## src/rtl/cms_trace_streamer.sv

```systemverilog
// Trace front end: filters retired instructions, folds per-cycle event counts into
// saturating accumulators and streams {events, pc, instr} packets over AXI-Stream.
module cms_trace_streamer #(
    parameter int XLEN       = 64,
    parameter int NUM_EVENTS = 4,
    parameter int EVT_WIDTH  = 8,
    parameter int FIFO_DEPTH = 16,
    localparam int DATA_WIDTH = NUM_EVENTS * EVT_WIDTH + XLEN + 32,
    localparam int LVL_W      = $clog2(FIFO_DEPTH) + 1
) (
    input  logic                             clk,
    input  logic                             rst,
    input  logic [31:0]                      instr,
    input  logic [XLEN-1:0]                  pc,
    input  logic                             pc_valid,
    input  logic [NUM_EVENTS*EVT_WIDTH-1:0]  events,
    input  logic [1:0]                       filter_mode,
    input  logic                             flush,
    input  logic [31:0]                      tlast_interval,
    output logic                             M_AXIS_tvalid,
    input  logic                             M_AXIS_tready,
    output logic [DATA_WIDTH-1:0]            M_AXIS_tdata,
    output logic                             M_AXIS_tlast,
    output logic [31:0]                      overflow_count,
    output logic [LVL_W-1:0]                 fifo_level
);

    localparam int PTR_W = $clog2(FIFO_DEPTH);
    localparam int EVW   = NUM_EVENTS * EVT_WIDTH;

    localparam logic [6:0] OP_JAL    = 7'b1101111;
    localparam logic [6:0] OP_JALR   = 7'b1100111;
    localparam logic [6:0] OP_BRANCH = 7'b1100011;

    logic [DATA_WIDTH-1:0] mem_q [FIFO_DEPTH];
    logic [PTR_W-1:0]      wr_ptr_q, wr_ptr_d;
    logic [PTR_W-1:0]      rd_ptr_q, rd_ptr_d;
    logic [LVL_W-1:0]      count_q, count_d;
    logic [EVW-1:0]        acc_q, acc_d;
    logic [31:0]           overflow_q, overflow_d;
    logic [31:0]           beat_cnt_q, beat_cnt_d;
    logic                  flush_pending_q, flush_pending_d;

    logic                  mode_match;
    logic                  keep;
    logic                  full;
    logic                  empty;
    logic                  push;
    logic                  drop;
    logic                  pop;
    logic                  interval_hit;
    logic                  tlast;
    logic [EVW-1:0]        sum_vec;
    logic [EVT_WIDTH:0]    ch_sum;
    logic [DATA_WIDTH-1:0] wr_data;

    always_comb begin
        mode_match = 1'b0;
        case (filter_mode)
            2'd0:    mode_match = 1'b1;
            2'd1:    mode_match = (instr[6:0] == OP_JAL) || (instr[6:0] == OP_JALR) ||
                                  (instr[6:0] == OP_BRANCH);
            2'd2:    mode_match = (instr[6:0] == OP_JALR);
            default: mode_match = 1'b0;
        endcase
        keep = pc_valid & mode_match;
    end

    // The extra carry bit of each channel sum selects the saturated value.
    always_comb begin
        sum_vec = '0;
        ch_sum  = '0;
        for (int i = 0; i < NUM_EVENTS; i++) begin
            ch_sum = {1'b0, acc_q[i*EVT_WIDTH +: EVT_WIDTH]} +
                     {1'b0, events[i*EVT_WIDTH +: EVT_WIDTH]};
            sum_vec[i*EVT_WIDTH +: EVT_WIDTH] = ch_sum[EVT_WIDTH] ? {EVT_WIDTH{1'b1}}
                                                                  : ch_sum[EVT_WIDTH-1:0];
        end
    end

    always_comb begin
        full    = (count_q == LVL_W'(FIFO_DEPTH));
        empty   = (count_q == '0);
        push    = keep & ~full;
        drop    = keep & full;
        pop     = ~empty & M_AXIS_tready;
        wr_data = {sum_vec, pc, instr};

        // Intervals of 0 and 1 both mean every beat closes a packet.
        if (tlast_interval <= 32'd1) begin
            interval_hit = 1'b1;
        end else begin
            interval_hit = (beat_cnt_q >= (tlast_interval - 32'd1));
        end
        tlast = ~empty & (interval_hit | (flush_pending_q & (count_q == LVL_W'(1))));
    end

    always_comb begin
        wr_ptr_d        = push ? wr_ptr_q + PTR_W'(1) : wr_ptr_q;
        rd_ptr_d        = pop ? rd_ptr_q + PTR_W'(1) : rd_ptr_q;
        count_d         = count_q + LVL_W'(push) - LVL_W'(pop);
        acc_d           = push ? '0 : sum_vec;
        overflow_d      = (drop && (overflow_q != 32'hFFFF_FFFF)) ? overflow_q + 32'd1
                                                                  : overflow_q;
        beat_cnt_d      = beat_cnt_q;
        flush_pending_d = flush_pending_q;
        if (pop) begin
            beat_cnt_d = tlast ? 32'd0 : beat_cnt_q + 32'd1;
        end
        if (flush && (!empty || push)) begin
            flush_pending_d = 1'b1;
        end else if (pop && tlast) begin
            flush_pending_d = 1'b0;
        end
    end

    always_ff @(posedge clk) begin
        if (rst) begin
            wr_ptr_q        <= '0;
            rd_ptr_q        <= '0;
            count_q         <= '0;
            acc_q           <= '0;
            overflow_q      <= '0;
            beat_cnt_q      <= '0;
            flush_pending_q <= 1'b0;
        end else begin
            wr_ptr_q        <= wr_ptr_d;
            rd_ptr_q        <= rd_ptr_d;
            count_q         <= count_d;
            acc_q           <= acc_d;
            overflow_q      <= overflow_d;
            beat_cnt_q      <= beat_cnt_d;
            flush_pending_q <= flush_pending_d;
        end
    end

    // Storage needs no reset: the head is masked to zero whenever the FIFO is empty.
    always_ff @(posedge clk) begin
        if (!rst && push) begin
            mem_q[wr_ptr_q] <= wr_data;
        end
    end

    always_comb begin
        M_AXIS_tvalid  = ~empty;
        M_AXIS_tdata   = empty ? '0 : mem_q[rd_ptr_q];
        M_AXIS_tlast   = tlast;
        overflow_count = overflow_q;
        fifo_level     = count_q;
    end

endmodule

```

## config.mk

```make
export PLATFORM = asap7
export DESIGN_NAME = cms_trace_streamer
export DESIGN_NICKNAME = d
export VERILOG_FILES = /design/src/rtl/cms_trace_streamer.sv
export SDC_FILE = /design/constraint.sdc
export NUM_CORES = 2
export LEC_CHECK = 0
export BUFFER_PORTS_ARGS = -buffer_cell BUFx2_ASAP7_75t_R
export CAP_MARGIN = 20
export CORE_MARGIN = 2
export CORE_UTILIZATION = 55
export CORNER = BC
export CTS_CLUSTER_DIAMETER = 5
export DETAILED_ROUTE_END_ITERATION = 10
export PLACE_DENSITY_LB_ADDON = 0.1
export SLEW_MARGIN = 10
export SYNTH_ARGS = -nofsm -noshare
export SYNTH_HDL_FRONTEND = slang
export SYNTH_SLANG_ARGS = --single-unit
```

## constraint.sdc

```tcl
# times in ps, capacitances in fF
create_clock -name clk -period 370 [get_ports clk]
set_clock_uncertainty 15 [all_clocks]
set_input_delay 18.5 -clock clk [delete_from_list [all_inputs] [get_ports clk]]
set_output_delay 18.5 -clock clk [all_outputs]
set_load 0.5 [all_outputs]
```

==> metrics.csv <==
metric;value;unit
status;complete, but fails checks;
failing checks;setup timing;
DRT antenna net count;0;
DRC;0;
DR pass1 iterations;4;
CTS Buf Count;311;
ant diodes;0;
final setup vio count;224;
clock sink count;2162;
#FFs+latches synth;2162;
Via-to-Cell Ratio;8.14;
largest net degree at the start of global routing;81;
root buf cell;BUFx16f;
PwrDens;22100;mW/mm²
multi-input logic area;731;µm²
prevailing post-synth register cell;DFFHQNx1;
total power;40.0;mW
I/O pin count;334;
Unique masters post-synth;43;
post-synth top area share;0.424;
Worst-Margin Slew;176;ps
Async SR Flop Fraction;0;
Worst-path clk slew;10;ps
Final nets;13476;
Mapped Nets;12167;
HP Class;primary input to flip-flop;
Mapped Cells;11979;
Initial Utilization;0.555;
Final WS setup;-42.6;ps
CTS tree;built;
Total Routing Usage GR;0.144;
vias in the first global route;101957;
layout cell share with drive strength beyond 1;0.395;
Mapped Area;0.00149;mm²
IO buf count;333;
total grt overflow;0;
Iter 0 DRT Violations;2757;
Register Area;631;µm²
die height;56.0;µm
Detailed Place HPWL;23200;µm
Max Slew Vio Count;0;
Yosys top cell by area;DFFHQNx1;
Clock Path Buffers;4;
first-pass GRT wire length;58100;µm
Fmax;2.42;GHz
synth warn;1;
Slew Limit Headroom;0.451;
FILL cells;13100;
CP required;337;ps
pre-CTS WS;12.0;ps
Seq/Total Area, Yosys;0.424;
RSZ-0062 raised after global routing;yes;
setup tns final;-3739;ps
post-DR wirelength/cell;2.85;µm
count leader, synth;DFFHQNx1;
worst setup path class;flip-flop to output pin;
final worst-path cycle share;1.12;
Worst VDD drop;9.04;mV
Synth Area per Inst;0.124;µm²
via count;114937;
CP endpoint kind;output pin;
top post-synthesis cells by count;2162 x DFFHQNx1, 1769 x AO21x1, 1218 x NAND2x1, 1097 x BUFx2, 1039 x OA211x2;
GP Congestion;0.578;
minimum hold slack;9.81;ps
top post-synthesis cells by area;DFFHQNx1 42%, AO21x1 10%, OA211x2 8.2%, NAND2x1 7.2%, NOR2x1 5.4%;
placed instance count;12315;
Final min period;413;ps
die area;0.00313;mm²
final hold vios;0;
Core ar.;0.00268;mm²
max-cap viol count;0;
H-Tree Depth;5;
worst reg2reg setup slack;-15;ps
crit path max fanout;43;
Routed WL;40200;µm
row count;191;
Area growth syn-to-layout;21.9;%
Chip Width;56.0;µm
Worst EP arrival;379;ps
latest clock arrival within the worst-skew pair;106;ps
Startpoint Class;flip-flop;
Leakage;1370;nW
final std cells w/o fill;14121;
## placed cells by master (no fill, tap or decap), types with 207 or more instances in the layout
cell	n
OA211x2	1039
OR3x1	585
BUFx24	321
DFFHQNx1	2155
AND3x1	282
INVx1	1015
BUFx2	1373
AND2x2	785
NAND2x1	1207
OA21x2	626
NOR2x1	906
BUFx6f	207
AO21x1	1769
BUFx3	376
## where the power goes
| group | switching [mW] | total (mW) | internal (mW) |
|---|---|---|---|
| clock network | 5.18 | 18.3 | 13.2 |
| registers | 0.323 | 10.0 | 9.70 |
| logic | 5.25 | 11.6 | 6.37 |
| total | 10.8 | 40.0 | 29.2 |
## flip-flops by register name, summed over array words and instances, names as in the netlist, named ones only
register and count:
mem_q 2048, acc_q 32, beat_cnt_q 32, overflow_count 32
fifo_level 5, rd_ptr_q 4, wr_ptr_q 4, flush_pending_q 1
## critical path, cell delays in order, from the launching register on
cell      delay [ps]
DFFHQNx3          55
BUFx6f            21
BUFx3             15
BUFx10            19
OA211x2           51
OR3x1             21
OA211x2           28
OA21x2            19
BUFx2             14
## area by class of cell
| cell class | instances | area share |
|---|---|---|
| clock buffers | 424 | 0.0876 |
| flip-flops and latches | 2162 | 0.348 |
| clock inverters | 147 | 0.0151 |
| repair inverters | 1 | 0.0000644 |
| multi-input cells | 7688 | 0.404 |
| repair buffers | 2103 | 0.111 |
| inverters | 1021 | 0.0249 |
| well taps | 575 | 0.00926 |
## metrics by stage
step | instance area (µm²) | util
after CTS | 1780 | 0.667
after detailed placement | 1510 | 0.563
after global placement | 1510 | 0.563
after floorplan | 1490 | -
after global routing | 1810 | 0.676
final | 1810 | 0.676
## kinds of logic after synthesis
family | Yosys count | synth area share
AND/OR/NAND/NOR | 3951 | 0.234
flip-flops | 2162 | 0.424
adder cells (fa/ha/maj) | 42 | 0.00474
buffers and inverters | 2129 | 0.0849
XOR/XNOR | 58 | 0.00626
AO/OA/AOI/OAI | 3637 | 0.246
## metal layers
layer	global-route usage	part of all wire	routed length, µm
M2	0.344	0.37	14700
M3	0.303	0.49	19900
M4	0.0306	0.12	4870
M5	0.0185	0.019	759
M6	0	0.00032	13
M7	0	0	0
## path summary, 6_finish.rpt
kind,startpoint,to,depth (start not counted)
setup reg to reg,acc_q[0],mem_q[13][96],17
hold reg to reg,overflow_count[9],overflow_count[9],1
hold / removal,events[5],acc_q[5],8
setup / recovery,flip-flop,M_AXIS_tdata[115],8
## repair_timing
item                        CTS  global route
setup buffers                25            96
hold buffers               1053             0
setup endpoints to repair   129           525
resized for setup           204           261
pin swaps                    25           112
cloned                       17            49
hold endpoints to repair   2162             0
(Power assumes the default switching activity.)
